===== src/rtl/runner_game_core_if.sv =====
// Bundle between the runner playfield engine and its keypad/LFSR inputs and display consumers.
// master drives the control pulses and randomness; slave is the game core.
interface runner_game_core_if #(
    parameter int unsigned COLS    = 16,
    parameter int unsigned SCORE_W = 16
);
    logic               start;
    logic               jump;
    logic               pause;
    logic [7:0]         rand_in;
    logic [1:0]         state;
    logic [COLS-1:0]    obstacle_map;
    logic               dino_air;
    logic [SCORE_W-1:0] score;
    logic [SCORE_W-1:0] high_score;
    logic               step_pulse;
    logic [31:0]        period_cur;

    modport master (
        output start, jump, pause, rand_in,
        input  state, obstacle_map, dino_air, score, high_score, step_pulse, period_cur
    );

    modport slave (
        input  start, jump, pause, rand_in,
        output state, obstacle_map, dino_air, score, high_score, step_pulse, period_cur
    );
endinterface


===== src/rtl/runner_game_core.sv =====
// Side-scrolling runner playfield engine: game FSM, variable-rate scroll timer, obstacle
// spawn/shift, jump timing, collision, score with speed-up, pause and session high score.
module runner_game_core #(
    parameter int unsigned COLS          = 16,
    parameter int unsigned TICK_INIT     = 250000,
    parameter int unsigned TICK_MIN      = 62500,
    parameter int unsigned TICK_DEC      = 12500,
    parameter int unsigned SPEEDUP_EVERY = 10,
    parameter int unsigned JUMP_STEPS    = 3,
    parameter int unsigned MIN_GAP       = 2,
    parameter int unsigned SCORE_W       = 16
) (
    input logic               CLK,
    input logic               RST,
    runner_game_core_if.slave bus
);
    localparam int unsigned GapW = (MIN_GAP > 0) ? $clog2(MIN_GAP + 1) : 1;
    localparam int unsigned AirW = (JUMP_STEPS > 0) ? $clog2(JUMP_STEPS + 1) : 1;

    localparam logic [GapW-1:0]    GapMax     = GapW'(MIN_GAP);
    localparam logic [AirW-1:0]    AirLoad    = AirW'(JUMP_STEPS);
    localparam logic [31:0]        PeriodInit = 32'(TICK_INIT);
    localparam logic [31:0]        PeriodMin  = 32'(TICK_MIN);
    localparam logic [31:0]        PeriodDec  = 32'(TICK_DEC);
    localparam logic [SCORE_W-1:0] SpeedEvery = SCORE_W'(SPEEDUP_EVERY);

    typedef enum logic [1:0] {StIdle = 2'd0, StRun = 2'd1, StPaused = 2'd2, StOver = 2'd3} state_e;

    state_e             state_q, state_d;
    logic [COLS-1:0]    map_q, map_d, map_next;
    logic [SCORE_W-1:0] score_q, score_d, high_q, high_d, score_inc;
    logic [AirW-1:0]    air_q, air_d;
    logic [GapW-1:0]    gap_q, gap_d;
    logic [31:0]        tick_q, tick_d, period_q, period_d;
    logic               step, new_col, airborne;
    logic               unused_rand;

    assign unused_rand = ^bus.rand_in[7:3];

    always_ff @(posedge CLK or posedge RST) begin
        if (RST) begin
            state_q  <= StIdle;
            map_q    <= '0;
            score_q  <= '0;
            high_q   <= '0;
            air_q    <= '0;
            gap_q    <= GapMax;
            tick_q   <= '0;
            period_q <= PeriodInit;
        end else begin
            state_q  <= state_d;
            map_q    <= map_d;
            score_q  <= score_d;
            high_q   <= high_d;
            air_q    <= air_d;
            gap_q    <= gap_d;
            tick_q   <= tick_d;
            period_q <= period_d;
        end
    end

    always_comb begin
        state_d   = state_q;
        map_d     = map_q;
        score_d   = score_q;
        high_d    = high_q;
        air_d     = air_q;
        gap_d     = gap_q;
        tick_d    = tick_q;
        period_d  = period_q;
        step      = 1'b0;
        new_col   = 1'b0;
        airborne  = 1'b0;
        map_next  = '0;
        score_inc = '0;

        unique case (state_q)
            StIdle, StOver: begin
                if (bus.start) begin
                    state_d  = StRun;
                    map_d    = '0;
                    score_d  = '0;
                    air_d    = '0;
                    tick_d   = '0;
                    gap_d    = GapMax;
                    period_d = PeriodInit;
                end
            end
            StPaused: begin
                if (bus.pause) state_d = StRun;
            end
            StRun: begin
                step   = (tick_q == period_q - 32'd1);
                tick_d = step ? '0 : tick_q + 32'd1;
                if (bus.pause) state_d = StPaused;
                if (step) begin
                    new_col  = (bus.rand_in[2:0] == 3'd0) && (gap_q >= GapMax);
                    map_next = {new_col, map_q[COLS-1:1]};
                    map_d    = map_next;
                    if (new_col) gap_d = '0;
                    else if (gap_q != GapMax) gap_d = gap_q + GapW'(1);
                    airborne = (air_q != '0);
                    if (airborne) air_d = air_q - AirW'(1);
                    // A collision overrides a same-cycle pause and freezes the score.
                    if (map_next[0] && !airborne) begin
                        state_d = StOver;
                        if (score_q > high_q) high_d = score_q;
                    end else begin
                        score_inc = (&score_q) ? score_q : score_q + SCORE_W'(1);
                        score_d   = score_inc;
                        if (score_inc != '0 && (score_inc % SpeedEvery) == '0) begin
                            period_d = (period_q >= PeriodMin + PeriodDec) ?
                                       period_q - PeriodDec : PeriodMin;
                        end
                    end
                end
                // Load after the step so the step sees the pre-jump air count.
                if (bus.jump && !bus.pause && air_q == '0) air_d = AirLoad;
            end
            default: state_d = StIdle;
        endcase
    end

    assign bus.state        = state_q;
    assign bus.obstacle_map = map_q;
    assign bus.dino_air     = (air_q != '0);
    assign bus.score        = score_q;
    assign bus.high_score   = high_q;
    assign bus.step_pulse   = step;
    assign bus.period_cur   = period_q;
endmodule


===== src/flat_wrapper.sv =====
// flat-port wrapper written by rule: the top's interface ports become plain ports
module runner_game_core_flat 
#(
    parameter int unsigned COLS          = 16,
    parameter int unsigned TICK_INIT     = 250000,
    parameter int unsigned TICK_MIN      = 62500,
    parameter int unsigned TICK_DEC      = 12500,
    parameter int unsigned SPEEDUP_EVERY = 10,
    parameter int unsigned JUMP_STEPS    = 3,
    parameter int unsigned MIN_GAP       = 2,
    parameter int unsigned SCORE_W       = 16
)
  (CLK, RST, bus_start, bus_jump, bus_pause, bus_rand_in, bus_state, bus_obstacle_map, bus_dino_air, bus_score, bus_high_score, bus_step_pulse, bus_period_cur);
  runner_game_core_if #(.COLS(COLS), .SCORE_W(SCORE_W)) bus_i ();
  input logic CLK;
  input logic RST;
  input wire logic [$bits(bus_i.start)-1:0] bus_start;
  input wire logic [$bits(bus_i.jump)-1:0] bus_jump;
  input wire logic [$bits(bus_i.pause)-1:0] bus_pause;
  input wire logic [$bits(bus_i.rand_in)-1:0] bus_rand_in;
  output wire logic [$bits(bus_i.state)-1:0] bus_state;
  output wire logic [$bits(bus_i.obstacle_map)-1:0] bus_obstacle_map;
  output wire logic [$bits(bus_i.dino_air)-1:0] bus_dino_air;
  output wire logic [$bits(bus_i.score)-1:0] bus_score;
  output wire logic [$bits(bus_i.high_score)-1:0] bus_high_score;
  output wire logic [$bits(bus_i.step_pulse)-1:0] bus_step_pulse;
  output wire logic [$bits(bus_i.period_cur)-1:0] bus_period_cur;
  assign bus_i.start = bus_start;
  assign bus_i.jump = bus_jump;
  assign bus_i.pause = bus_pause;
  assign bus_i.rand_in = bus_rand_in;
  assign bus_state = bus_i.state;
  assign bus_obstacle_map = bus_i.obstacle_map;
  assign bus_dino_air = bus_i.dino_air;
  assign bus_score = bus_i.score;
  assign bus_high_score = bus_i.high_score;
  assign bus_step_pulse = bus_i.step_pulse;
  assign bus_period_cur = bus_i.period_cur;
  runner_game_core #(.COLS(COLS), .TICK_INIT(TICK_INIT), .TICK_MIN(TICK_MIN), .TICK_DEC(TICK_DEC), .SPEEDUP_EVERY(SPEEDUP_EVERY), .JUMP_STEPS(JUMP_STEPS), .MIN_GAP(MIN_GAP), .SCORE_W(SCORE_W)) u_core (.CLK(CLK), .RST(RST), .bus(bus_i));
endmodule

===== config.mk =====
export PLATFORM = asap7
export DESIGN_NAME = runner_game_core_flat
export DESIGN_NICKNAME = d
export VERILOG_FILES = /design/src/rtl/runner_game_core_if.sv /design/src/rtl/runner_game_core.sv /design/src/flat_wrapper.sv
export SDC_FILE = /design/constraint.sdc
export NUM_CORES = 1
export LEC_CHECK = 0
export BUFFER_PORTS_ARGS = -buffer_cell BUFx2_ASAP7_75t_R
export CAP_MARGIN = 20
export CORE_MARGIN = 0.75
export CORE_UTILIZATION = 66
export CORNER = TC
export DETAILED_ROUTE_END_ITERATION = 6
export PLACE_DENSITY = 0.89
export SLEW_MARGIN = 10
export SYNTH_ARGS = -nofsm -noshare
export SYNTH_HDL_FRONTEND = slang
export SYNTH_SLANG_ARGS = --single-unit

===== constraint.sdc =====
# times in ps, capacitances in fF
create_clock -name CLK -period 2030 [get_ports CLK]
set_input_delay 101.5 -clock CLK [delete_from_list [all_inputs] [get_ports CLK]]
set_output_delay 101.5 -clock CLK [all_outputs]
set_load 1 [all_outputs]

# ---- Yosys cells after proc, flatten, opt, wreduce, memory -nomap -nowiden
# Index checks and enable logic that the tools add are counted.
dict set report op_classes {
  addsub 6
  n_div 1
  order_cmp 3
  eq_ne 13
  n_mux 33
  reduce_logical 24
}
# op count
set op_table {}
lappend op_table {{2-to-1 mux 32 bit} 7}
lappend op_table {{one-hot mux 32 bit (2 select lines)} 2}
lappend op_table {{2-to-1 mux 16 bit} 5}
lappend op_table {{one-hot mux 16 bit (2 select lines)} 2}
lappend op_table {{adder 32 x 1 -> 32 bit (second input constant)} 1}
lappend op_table {{== test 32 bit} 1}
lappend op_table {{>= comparator 32 x 17 -> 1 bit (second input constant)} 1}
lappend op_table {{subtractor 32 x 1 -> 32 bit (second input constant)} 1}
lappend op_table {{subtractor 32 x 14 -> 32 bit (second input constant)} 1}
lappend op_table {{2-to-1 mux 2 bit} 13}
lappend op_table {{adder 16 x 1 -> 16 bit (second input constant)} 1}
lappend op_table {{> comparator 16 bit} 1}
lappend op_table {{zero test 16 bit} 1}
lappend op_table {{modulo 16 x 4 -> 16 bit (second input constant)} 1}
lappend op_table {{AND reduction 16 bit} 1}
lappend op_table {{AND reduction 4 bit} 4}
lappend op_table {{nonzero test 16 bit} 1}
lappend op_table {{inequality test 2 bit (second input constant)} 4}
lappend op_table {{one-hot mux 2 bit (2 select lines)} 2}
lappend op_table {{inequality test 3 x 1 -> 1 bit (second input constant)} 2}
lappend op_table {{one-hot mux 2 bit (3 select lines)} 1}
lappend op_table {{logical AND 1 bit} 5}
lappend op_table {{AND reduction 5 bit} 1}
lappend op_table {{== test 2 bit (second input constant)} 2}
lappend op_table {{14 further kinds} 19}
dict set report word_totals {
  ff_bits 118
  output_inout_bits 84
  wordCells 88
}

# ---- Logic depth before layout (Yosys ltp)
# Gate-level depths: netlist of run 1.
dict set report depth {
  ltp_word 9
  ltp_mapped 25
}

# ---- Least setup slack after synthesis of run 1
# No wires, ideal clock.
dict set report synth_path {
  path_type {reg2reg}
  startpoint {reg u_core.score_q[2] (netlist: u_core.bus.score[2])}
  endpoint {reg u_core.period_q[14] (netlist: u_core.bus.period_cur[14])}
  arrival_time_ps 807.4
  required_ps 2001.6
  path_slack_ps 1194.2
  stages_incl_launch_ff 23
  path_buffers 2
  synth_period_minus_slack_ps 835.8
  cell_sequence {DFFASRHQNx1 BUFx4f OR4x1 OR3x1 OR4x1 AOI221x1 AO31x2 NOR3x1 OR4x1 AO32x1 OA221x2 OA31x2 AND2x4 AO32x1 OR4x1 NAND2x1 OA21x2 AO221x1 XOR2x2 OR4x1 AO21x1 BUFx3 AOI22x1}
}
dict set report synth_between {
  elab_chain_cells 7
  word_cells_on_any_way 9
}
# element line
set synth_rtl {}
lappend synth_rtl {{from (decl)} runner_game_core.sv:31} ;# logic [SCORE_W-1:0] score_q, score_d, high_q, high_d, score_inc;
lappend synth_rtl {{from (signal assigned)} runner_game_core.sv:53} ;# score_q <= score_d;
lappend synth_rtl {{adder 16 x 1 -> 16 bit / AND reduction 16 bit (equally long branches)} runner_game_core.sv:109} ;# score_inc = (&score_q) ? score_q : score_q + SCORE_W'(1);
lappend synth_rtl {{2-to-1 mux 16 bit *} runner_game_core.sv:109}
lappend synth_rtl {{modulo 16 x 4 -> 16 bit} runner_game_core.sv:111} ;# if (score_inc != '0 && (score_inc % SpeedEvery) == '0) begin
lappend synth_rtl {{zero test 16 bit} runner_game_core.sv:111}
lappend synth_rtl {{logical AND 1 bit *} runner_game_core.sv:111}
lappend synth_rtl {{inequality test 2 x 1 -> 1 bit (no line) *} n/a}
lappend synth_rtl {{AND reduction 5 bit (no line) *} n/a}
lappend synth_rtl {{to (signal assigned)} runner_game_core.sv:49} ;# period_q <= PeriodInit;
lappend synth_rtl {{to (signal assigned)} runner_game_core.sv:58} ;# period_q <= period_d;
lappend synth_rtl {{to (decl)} runner_game_core.sv:34} ;# logic [31:0] tick_q, tick_d, period_q, period_d;
# Every way passes the cells marked *; elsewhere a longest branch is shown, timed or not.
# A chain may end at the register's enable or synchronous reset.

# ---- Final worst setup path of run 1
dict set report layout_path {
  startpoint {reg u_core.score_q[1] (netlist: u_core.bus.score[1])}
  endpoint {reg u_core.period_q[28] (netlist: u_core.bus.period_cur[28])}
}
# The elaborated chain is that of the path after synthesis.

==> reports/metrics.cfg, run 1 <==
[synth]
yosysMostFrequentCell = INVx1
yosys-top-cells-count = INVx1 (117), DFFASRHQNx1 (116), AND3x1 (95)
synth_comb_area_leader = compound AO/OA/AOI/OAI gates
ys_seq_area_share_pct = 30.6
syn_avg_cell_area_um2 = 0.128
synthSimpleGateAreaFrac_pct = 26.9
synth-compound-area-share_pct = 27.1
synthCells = 1128
synth-main-ff-cell = DFFASRHQNx1
yosysWarnings = 1
synth_cell_types = 50
ys_async_sr_fraction_pct = 100
synthTopCellsByArea = DFFASRHQNx1 (31%), AND3x1 (5.8%), AO21x1 (5.2%), OA21x2 (5.1%), NAND2x1 (4.4%)
synthesis.area_um2 = 144
ys_ff_latch = 116
yosys.area_share.adder_pct = 0.912
synth_xor_area_share_pct = 6.71
synth_top_area_share_pct = 30.6
yosysTopAreaCell = DFFASRHQNx1

[route]
post-route-drc-count = 0
vias = 11644
wire_per_inst_um = 2.27
dr.pass1.iters = 6
avgViaCountPerCell = 8.32
wl_um = 3180
drt_iter0_drc = 324
antenna_left = 0

[critical_path]
critPathTopFamily = compound AO/OA/AOI/OAI gates
arrival_ps = 1145
worst_path_most_repeated_cell = AO221x1
crit_path_start_kind = register
cp_data_required_time_ps = 2105
critical_path_class = register to register
crit_buf_inv = 0
critPathSlowestCell = OR4x1
path_cells = OR4x1 > OR2x2 > NOR2x1 > AOI221x1 > OA21x2 > OR3x1 > AO221x1 > NAND3x1 > OA21x2 > OA211x2 > NOR2x1 > AND2x2 > OA211x2 > AO221x1 > AO221x1 > XOR2x2 > OR4x1 > AO21x1 > OA22x2
slowest_delay_ps = 95
crit_fanout = 16
cp-end-kind = register

[finish]
fin_area_um2 = 159
drive_above_1_share_pct = 30.5
area_delta_synth_final_pct = 10.3
final_nets = 1291
diodes = 0

[placed_design]
io_buffers = 89
hpwl_um = 2280
placed_area_um2 = 153
post-place-ws_ps = 979
place.gp.congestion = 0.611

[cts]
cts_tree = built
cts_buffer_depth = 2
ctsResizeCount = 0
cts_made_buffers = 17
htree_num_levels = 4
clock_latency_ps = 87
cts_sinks = 116
cts_root_buffer = BUFx4
postCtsSetupBuffers = 0
ctsHoldBuffers = 0
clkTransAtPathRegs_ps = 17

[sta]
min_period_over_period_pct = 52.7
layout_min_cycle_time_ps = 1070
relSlewSlack_pct = 15.8
hold_violations = 0
max_freq_mhz = 935
worstMarginPinSlew_ps = 270
skew_ps = 8.54
fin_ws_ps = 960
rsz0062_at_grt = false
setup_tns_ps = 0
slew_viol_final = 0
setup-violations-final = 0

[power]
switching_share_pct = 46.1
vdd_drop_max_uv = 884
seqPwrFrac_pct = 24.9
leakagePower_uw = 0.137
clock_power_share_pct = 23.8
p_per_area_nw_per_um2 = 2000
pwr-share-comb_pct = 51.3
p_switching_uw = 146
internal-power_uw = 171

[flow_run]
drv_cap = 0

[die]
core.rowCount = 54
io_pins = 97
start_util_pct = 66.9
fp.coreArea_um2 = 215
die_w_um = 16.3
die_area_um2 = 265
dieHeight_um = 16.3

[hold_path]
min_path_type = primary input to async pin

[global_route]
grt_max_degree = 117
grt_pass1_vias = 10290
grt_pass1_wl_um = 5070
grt_use_total_pct = 14.6
grt.overflow.total = 0

[status]
outcome = completed

path summary, 6_finish.rpt:
path                                            start                           to  slack, ps  cells past startpoint
max in group asynchronous                         RST     u_core.bus.period_cur[7]       1825                      3
min reg2reg                u_core.bus.obstacle_map[0]   u_core.bus.obstacle_map[0]         69                      2
max                               u_core.bus.score[1]    u_core.bus.period_cur[28]        960                     19
min in group CLK                            bus_pause          u_core.bus.state[0]         63                      3
max reg2reg                       u_core.bus.score[1]    u_core.bus.period_cur[28]        960                     19
min                                               RST  u_core.bus.obstacle_map[10]         45                      3
registers in the layout, indices dropped and copies added (netlist names):
name,cells
u_core.bus.score,16
u_core.gap_q,2
u_core.bus.period_cur,30
u_core.air_q,2
u_core.bus.state,2
u_core.bus.high_score,16
u_core.bus.obstacle_map,16
u_core.tick_q,32
layer usage:
metal,share of wire (%),GRT usage (%),wire length [um]
M7,0,0,0
M6,0.063,0,2
M5,2.8,3.29,90
M4,15,3.51,465
M3,51,30.6,1640
M2,31,34.1,984
power by group through the flow:
| stage | clock, uW | sequential [uW] | combinational (uW) |
|---|---|---|---|
| floorplan | 0 | 65.2 | 158 |
| global placement | 0 | 79.1 | 159 |
| detailed placement | 0 | 79.6 | 160 |
| CTS | 75.6 | 78.6 | 161 |
| global route | 78.0 | 80.1 | 169 |
| finish | 75.5 | 79.0 | 163 |
layout by cell type (no fill, tap or decap), types with 4 or more instances in the layout:
cell         synthesis  layout
OR4x1               25      25
AND2x2              47      47
AO31x2               6       6
AOI21x1             18      18
AND5x1               7       7
MAJx2               10      10
XNOR2x2             34      34
XOR2x2              24      24
NOR2x1              40      40
NAND2x1             73      73
DFFASRHQNx1        116     116
OR3x1               67      67
TIEHIx1              1     116
AO211x2              5       5
OA21x2              72      72
AO32x1              32      32
OR2x2               23      23
AND4x1              19      19
OA22x2               8       8
OA31x2              11      11
BUFx10               0      16
AO22x1               4       4
NAND3x1              6       6
OAI21x1             44      44
OA211x2             15      15
AOI221x1             6       6
NOR3x1               6       6
INVx1              117     116
AND3x1              95      95
AO21x1              86      86
BUFx2               63      89
AO221x1              9       9
kinds of logic after synthesis:
family,Yosys count
simple gates,415
compound gates,330
buf+inv,195
flops,116
xor+xnor,60
fa+ha+maj,10
other cells,2
worst min-delay path, stage by stage:
cell and delay, ps:
BUFx2 17, INVx3 6, BUFx6f 49
metrics by stage:
step | cells | utilization (%) | hold slack (ps) | total power (uW)
final | 1399 | 73.9 | 44.8 | 317
after global placement | 1367 | 71.1 | 67.9 | 238
after CTS | 1399 | 73.9 | 60.8 | 315
after global routing | 1399 | 73.9 | 48.1 | 327
after floorplan | 1244 | - | 65.9 | 224
after detailed placement | 1367 | 71.1 | 69.2 | 240
area by class of cell:
type                            instances  area (um2)
Timing Repair Buffer                   93        6.90
Inverter                              117        5.15
Clock inverter                         14        2.29
Tie cell                              118        5.16
Fill cell                            1064        56.2
Tap cell                              108        3.15
Multi-Input combinational cell        815        88.6
Sequential cell                       116        44.0
Clock buffer                           18        3.54
Note: power is estimated with default switching activity, not from simulation.
==> run 2: changes to the inputs <==
CORE_UTILIZATION = 55   (was 66)
PLACE_DENSITY = 0.79   (was 0.89)
clock period = 930 ps   (was 2030 ps; I/O delays follow)
==> run 2 against run 1 <==
Net effect:
- design area grew 1.6%
- wire length is 0.72% higher
- register-to-register slack got worse by 940 ps
- clock skew is 0.53 ps lower
- via count decreased by 0.27%
- critical path depth rose by 2
- core utilization down 11 points
- die area is 18% higher
- combinational power is 120% higher
- sequential cell count unchanged
- largest cell class unchanged
==> reports/metrics.cfg, run 2 (synthesis results as in run 1) <==
[critical_path]
critical_path_class = register to register
critical_path.endpoint = u_core.bus.period_cur[28]
critPathSlowestCell = DFFASRHQNx1
critical_path.startpoint = u_core.bus.score[10]
crit_buf_inv = 1  ; +1
worst_path_most_repeated_cell = OR4x1
critPathTopFamily = simple AND/OR/NAND/NOR gates
r2r_slack_ps = 22  ; -938 ps
crit_path_start_kind = register
cp-end-kind = register
r2r_cells = 21  ; +2
slowest_delay_ps = 78  ; -17 ps
cp_data_required_time_ps = 996  ; -1110 ps
path_cells = OR4x1 > OR3x1 > OR4x1 > AOI221x1 > OA21x2 > OR3x1 > AO221x1 > NAND3x1 > OR4x1 > OA211x2 > AND3x1 > AO32x1 > OR4x1 > NAND2x1 > OA21x2 > AO221x1 > XNOR2x1 > AND4x2 > BUFx6f > AND5x2 > OA22x2
r2r-end = u_core.bus.period_cur[28]
r2r-start = u_core.bus.score[10]
crit_fanout = 19  ; +3
cp.depth = 21  ; +2
arrival_ps = 974  ; -172 ps

[finish]
largest_reg_flops = 32  ; unchanged
layout_common_cells = INVx1 (116), DFFASRHQNx1 (116), TIEHIx1 (116)
diodes = 0  ; unchanged
seq_area_um2 = 44.0  ; unchanged
final_nets = 1315  ; +1.9%
final_cells = 1433  ; +2.4%
top_register = u_core.tick_q
multi_input_area_um2 = 88.6  ; about the same
area_delta_synth_final_pct = 12.1
drive_above_1_share_pct = 31.9  ; +1.4 points
n_fill_cell = 1368  ; +29%

[placed_design]
place.gp.congestion = 0.599  ; -2.0%
io_buffers = 89  ; unchanged
hpwl_um = 2360  ; +3.4%
dp.cells = 1397  ; +2.2%

[cts]
clkTransAtPathRegs_ps = 19  ; +3 ps
cts_made_buffers = 17  ; unchanged
cts_root_buffer = BUFx4
cts_sinks = 116  ; unchanged
htree_num_levels = 4  ; unchanged
cts_buffer_depth = 2  ; unchanged
clock_latency_ps = 87  ; about the same
cts_tree = built

[power]
clock_power_share_pct = 23.8  ; about the same
pwr-share-comb_pct = 52.0  ; +0.7 points
switching_share_pct = 46.1  ; +0.080 points
internal-power_uw = 379  ; +120%
total_power_uw = 704  ; +120%
leakagePower_uw = 0.142  ; +3.4%
p_switching_uw = 325  ; +120%
p_per_area_nw_per_um2 = 4360  ; +120%
vdd_drop_max_uv = 2870  ; +220%
seqPwrFrac_pct = 24.2  ; -0.7 points

[sta]
min_period_over_period_pct = 97.6  ; +45 points
layout_min_cycle_time_ps = 908  ; -162 ps
hold_violations = 0  ; unchanged
skew_ps = 8.01  ; -0.530 ps
setup_tns_ps = 0  ; unchanged
worstMarginPinSlew_ps = 167  ; -102 ps
slew_viol_final = 0  ; unchanged
setup-violations-final = 0  ; unchanged
rsz0062_at_grt = false
max_freq_mhz = 1100  ; +18%
relSlewSlack_pct = 47.7  ; +32 points

[route]
dr.pass1.iters = 4  ; -2
antenna_left = 0  ; unchanged
wire_per_inst_um = 2.23  ; -1.7%
avgViaCountPerCell = 8.10  ; -2.6%
wl_um = 3200  ; +0.72%
drt_iter0_drc = 307  ; -5.2%
vias = 11613  ; -0.27%
post-route-drc-count = 0  ; unchanged

[die]
fp.coreArea_um2 = 257  ; +20%
die_area_um2 = 312  ; +18%
start_util_pct = 55.9  ; -11 points
die_w_um = 17.7  ; +8.7%
dieHeight_um = 17.7  ; +8.7%
io_pins = 97  ; unchanged
core.rowCount = 59  ; +9.3%

[status]
outcome = completed

[global_route]
grt_use_total_pct = 12.2  ; -2.4 points
grt_pass1_vias = 10256  ; -0.33%
grt.overflow.total = 0  ; unchanged
grt_max_degree = 84  ; -28%
grt_pass1_wl_um = 5090  ; +0.45%

[flow_run]
drv_cap = 0  ; unchanged

[hold_path]
min_path_type = primary input to async pin

## run 2: cell count changes in the layout (fill, tap and decap cells not counted), sizes merged
cell	previous run	this run
INV	127	128
BUF	111	134
## run 2: per-layer routing
layer	GRT usage, %	wire length, um
M7	0	0
M6	0	0
M5	1.78	43
M4	2.85	411
M3	24.5	1570
M2	30.4	1170
## run 2: how the worst min path moves through the flow
stage                     cells after the start  slack [ps]             endpoint         startpoint
after CTS                                     3           9  u_core.bus.state[0]          bus_pause
after floorplan                               1          66    u_core.tick_q[19]  u_core.tick_q[19]
after detailed placement                      1          69    u_core.tick_q[19]  u_core.tick_q[19]
after global placement                        1          68    u_core.tick_q[19]  u_core.tick_q[19]
final                                         4          10    u_core.tick_q[27]                RST
after global routing                          3           7  u_core.bus.state[0]          bus_pause
## run 2: worst reg2reg max path, stage delays in order, from the launching register on
cell and delay [ps]:
DFFASRHQNx1 78, OR4x1 58, OR3x1 47, OR4x1 54, AOI221x1 39, OA21x2 34
OR3x1 16, AO221x1 38, NAND3x1 31, OR4x1 43, OA211x2 66, AND3x1 32
AO32x1 34, OR4x1 50, NAND2x1 28, OA21x2 28, AO221x1 33, XNOR2x1 26
AND4x2 52, BUFx6f 34, AND5x2 45, OA22x2 24
## run 2: cell type report
class	count	area share [%]
Inverter	117	3.19
Sequential cell	116	27.3
Timing Repair Buffer	117	5.63
Clock buffer	17	2.09
Tie cell	118	3.20
Multi-Input combinational cell	815	54.9
Clock inverter	15	1.57
Tap cell	118	2.13
## run 2: timing repair
| item | 4_1_cts | 5_1_grt |
|---|---|---|
| hold buffers | 2 | 0 |
| resized for setup | 0 | 2 |
| endpoints found under the setup margin | 0 | 24 |
| setup buffers | 0 | 2 |
| hold endpoints to repair | 27 | 0 |
## run 2: stage by stage
stage / worst slack, ps / hold WS (ps) / utilization [%] / instance area, um2
after floorplan: 94.2 / 65.9 / - / 149
after global placement: 23.0 / 67.8 / 60.3 / 155
after detailed placement: 10.9 / 68.9 / 60.3 / 155
after CTS: 5.23 / 8.72 / 62.6 / 161
after global routing: 0.905 / 6.51 / 62.7 / 161
final: 22.2 / 9.69 / 62.7 / 161
## run 2: power groups by stage
stage / clock network [uW] / logic [uW] / registers [uW]
after floorplan: 0 / 346 / 142
after global placement: 0 / 360 / 171
after detailed placement: 0 / 363 / 171
after CTS: 168 / 364 / 169
after global routing: 173 / 382 / 172
final: 167 / 366 / 170
==> run 3: changes to the inputs <==
CORE_UTILIZATION = 34   (was 55)
PLACE_DENSITY = 0.54   (was 0.79)
==> run 3 against run 2 <==
Net effect:
- core utilization is 24 points lower
- clock power barely moved
- sequential cell count unchanged
- cell count rose by 3.2%
- non-clock buffer count grew 14
- via count fell by 0.90%
- critical path depth is the same
==> reports/metrics.cfg, run 3 (synthesis results as in run 1) <==
[power]
pwr-share-comb_pct = 52.5  ; +0.5 points
switching_share_pct = 45.1  ; -0.99 points
clock_power_share_pct = 23.6  ; -0.2 points
seqPwrFrac_pct = 23.9  ; -0.3 points
internal-power_uw = 389  ; +2.8%
p_per_area_nw_per_um2 = 4360  ; about the same
vdd_drop_max_uv = 1680  ; -41%
p_switching_uw = 320  ; -1.3%
leakagePower_uw = 0.145  ; +2.0%

[critical_path]
slowest_delay_ps = 74  ; -4 ps
critical_path_class = register to register
path_cells = OR4x1 > OR3x1 > OR4x1 > AOI221x1 > AO31x2 > NOR3x1 > OR4x1 > AO32x1 > OA221x2 > OA31x2 > AND2x4 > AO32x1 > OR4x1 > NAND2x1 > OA21x2 > AO221x1 > XOR2x2 > OR4x1 > AO21x1 > BUFx6f > AOI22x1
r2r_slack_ps = 30  ; +8 ps
critPathSlowestCell = DFFASRHQNx1
r2r-end = u_core.bus.period_cur[14]
r2r-start = u_core.bus.score[8]
worst_path_most_repeated_cell = OR4x1
cp-end-kind = register
arrival_ps = 962  ; -11 ps
crit_path_start_kind = register
cp_data_required_time_ps = 992  ; -4 ps
r2r_cells = 21  ; unchanged
crit_fanout = 9  ; -10

[cts]
clkTransAtPathRegs_ps = 16  ; -4 ps
cts_made_buffers = 17  ; unchanged
cts_root_buffer = BUFx4
htree_num_levels = 4  ; unchanged
cts_sinks = 116  ; unchanged
cts_tree = built
clock_latency_ps = 88  ; +2 ps
cts_buffer_depth = 2  ; unchanged

[die]
dieHeight_um = 22.1  ; +25%
fp.coreArea_um2 = 416  ; +62%
core.rowCount = 75  ; +27%
io_pins = 97  ; unchanged
die_w_um = 22.1  ; +25%
start_util_pct = 34.6  ; -21 points
die_area_um2 = 487  ; +56%

[hold_path]
hold-path-endpoint = u_core.bus.state[0]
min_path_type = primary input to register
min_from = bus_pause
hold_depth = 3

[finish]
top_register = u_core.tick_q
fin_area_um2 = 163  ; +0.96%
largest_reg_flops = 32  ; unchanged
layout_common_cells = INVx1 (116), DFFASRHQNx1 (116), TIEHIx1 (116)
area_delta_synth_final_pct = 13.2
diodes = 0  ; unchanged
n_fill_cell = 2141  ; +57%
drive_above_1_share_pct = 32.6  ; +0.64 points
final_nets = 1329  ; +1.1%

[status]
outcome = completed

[global_route]
grt_pass1_vias = 9898  ; -3.5%
grt.overflow.total = 0  ; unchanged
grt_max_degree = 73  ; -13%
grt_pass1_wl_um = 5450  ; +7.0%
grt_use_total_pct = 8.84  ; -3.4 points

[sta]
relSlewSlack_pct = 47.4  ; -0.30 points
setup_tns_ps = 0  ; unchanged
skew_ps = 7.16  ; -0.851 ps
min_period_over_period_pct = 96.8  ; -0.82 points
max_freq_mhz = 1110  ; +0.85%
hold_violations = 0  ; unchanged
layout_min_cycle_time_ps = 900  ; -7.61 ps
slew_viol_final = 0  ; unchanged
rsz0062_at_grt = false
worstMarginPinSlew_ps = 168  ; +0.950 ps
setup-violations-final = 0  ; unchanged

[route]
avgViaCountPerCell = 7.78  ; -4.0%
dr.pass1.iters = 6  ; +2
wl_um = 3570  ; +11%
drt_iter0_drc = 222  ; -28%
wire_per_inst_um = 2.41  ; +7.9%
post-route-drc-count = 0  ; unchanged
vias = 11509  ; -0.90%
antenna_left = 0  ; unchanged

[placed_design]
io_buffers = 89  ; unchanged
place.gp.congestion = 0.575  ; -4.0%
placed_area_um2 = 157  ; +1.0%
hpwl_um = 2650  ; +12%

[flow_run]
drv_cap = 0  ; unchanged

==> run 3: cell count changes in the layout (fill, tap and decap cells not counted), sizes merged <==
cell | before | now
BUF | 134 | 151
CKINVDC | 4 | 1
==> run 3: worst max-delay path by stage <==
| stage | from | to | slack, ps |
|---|---|---|---|
| after floorplan | u_core.bus.score[2] | u_core.bus.period_cur[14] | 94 |
| after global placement | u_core.bus.score[10] | u_core.bus.period_cur[12] | 24 |
| after detailed placement | u_core.bus.score[10] | u_core.bus.period_cur[12] | 22 |
| after CTS | u_core.bus.score[10] | u_core.bus.period_cur[14] | 19 |
| after global routing | u_core.bus.score[8] | u_core.bus.period_cur[14] | 2 |
| final | u_core.bus.score[8] | u_core.bus.period_cur[14] | 30 |
==> run 3: power groups by stage <==
stage | logic [uW] | clock network, uW | registers [uW]
finish | 373 | 168 | 170
floorplan | 346 | 0 | 142
CTS | 374 | 170 | 169
global route | 392 | 175 | 171
global placement | 372 | 0 | 171
detailed placement | 373 | 0 | 171
==> run 3: routing by layer <==
layer / part of all wire [%] / GRT usage, % / vias to the layer above / wire length, um
M1: - / - / 4255 / -
M2: 43 / 22.4 / 6614 / 1530
M3: 48 / 16.8 / 565 / 1700
M4: 7.8 / 2.29 / 75 / 277
M5: 1.8 / 1.85 / 0 / 63
M6: 0 / 0 / 0 / 0
M7: 0 / 0 / - / 0
==> run 3: metrics by stage <==
stage	util, %	total power (uW)	hold WS (ps)	instances	setup WS (ps)
floorplan	-	488	65.9	1244	94.2
global placement	37.7	543	68.4	1436	24.5
detailed placement	37.7	544	68.3	1436	21.8
CTS	39.0	713	3.70	1470	19.4
global route	39.2	739	2.41	1479	1.54
finish	39.2	710	9.20	1479	29.8
==> run 3: what timing repair did <==
action,CTS,global route
hold buffers,2,0
setup endpoints to repair,0,13
resized for setup,0,1
hold endpoints to repair,44,0
setup buffers,0,9
==> run 3: critical path, delay by kind of cell, from the launching register on <==
family | cells | cell delay, ps
and+or+nand+nor | 9 | 380
DFF | 1 | 74
AOI/OAI and AO/OA | 10 | 340
buffers and inverters | 1 | 35
xor gates and xnor gates | 1 | 37
==> run 3: area by class of cell <==
| class | instances | area (um2) | share of cell area, % |
|---|---|---|---|
| Multi-Input combinational cell | 815 | 88.6 | 54.4 |
| Clock buffer | 20 | 3.95 | 2.43 |
| Tap cell | 150 | 4.37 | 2.69 |
| Clock inverter | 12 | 1.36 | 0.833 |
| Inverter | 117 | 5.15 | 3.16 |
| Timing Repair Buffer | 131 | 10.3 | 6.33 |
| Sequential cell | 116 | 44.0 | 27.0 |
| Tie cell | 118 | 5.16 | 3.17 |
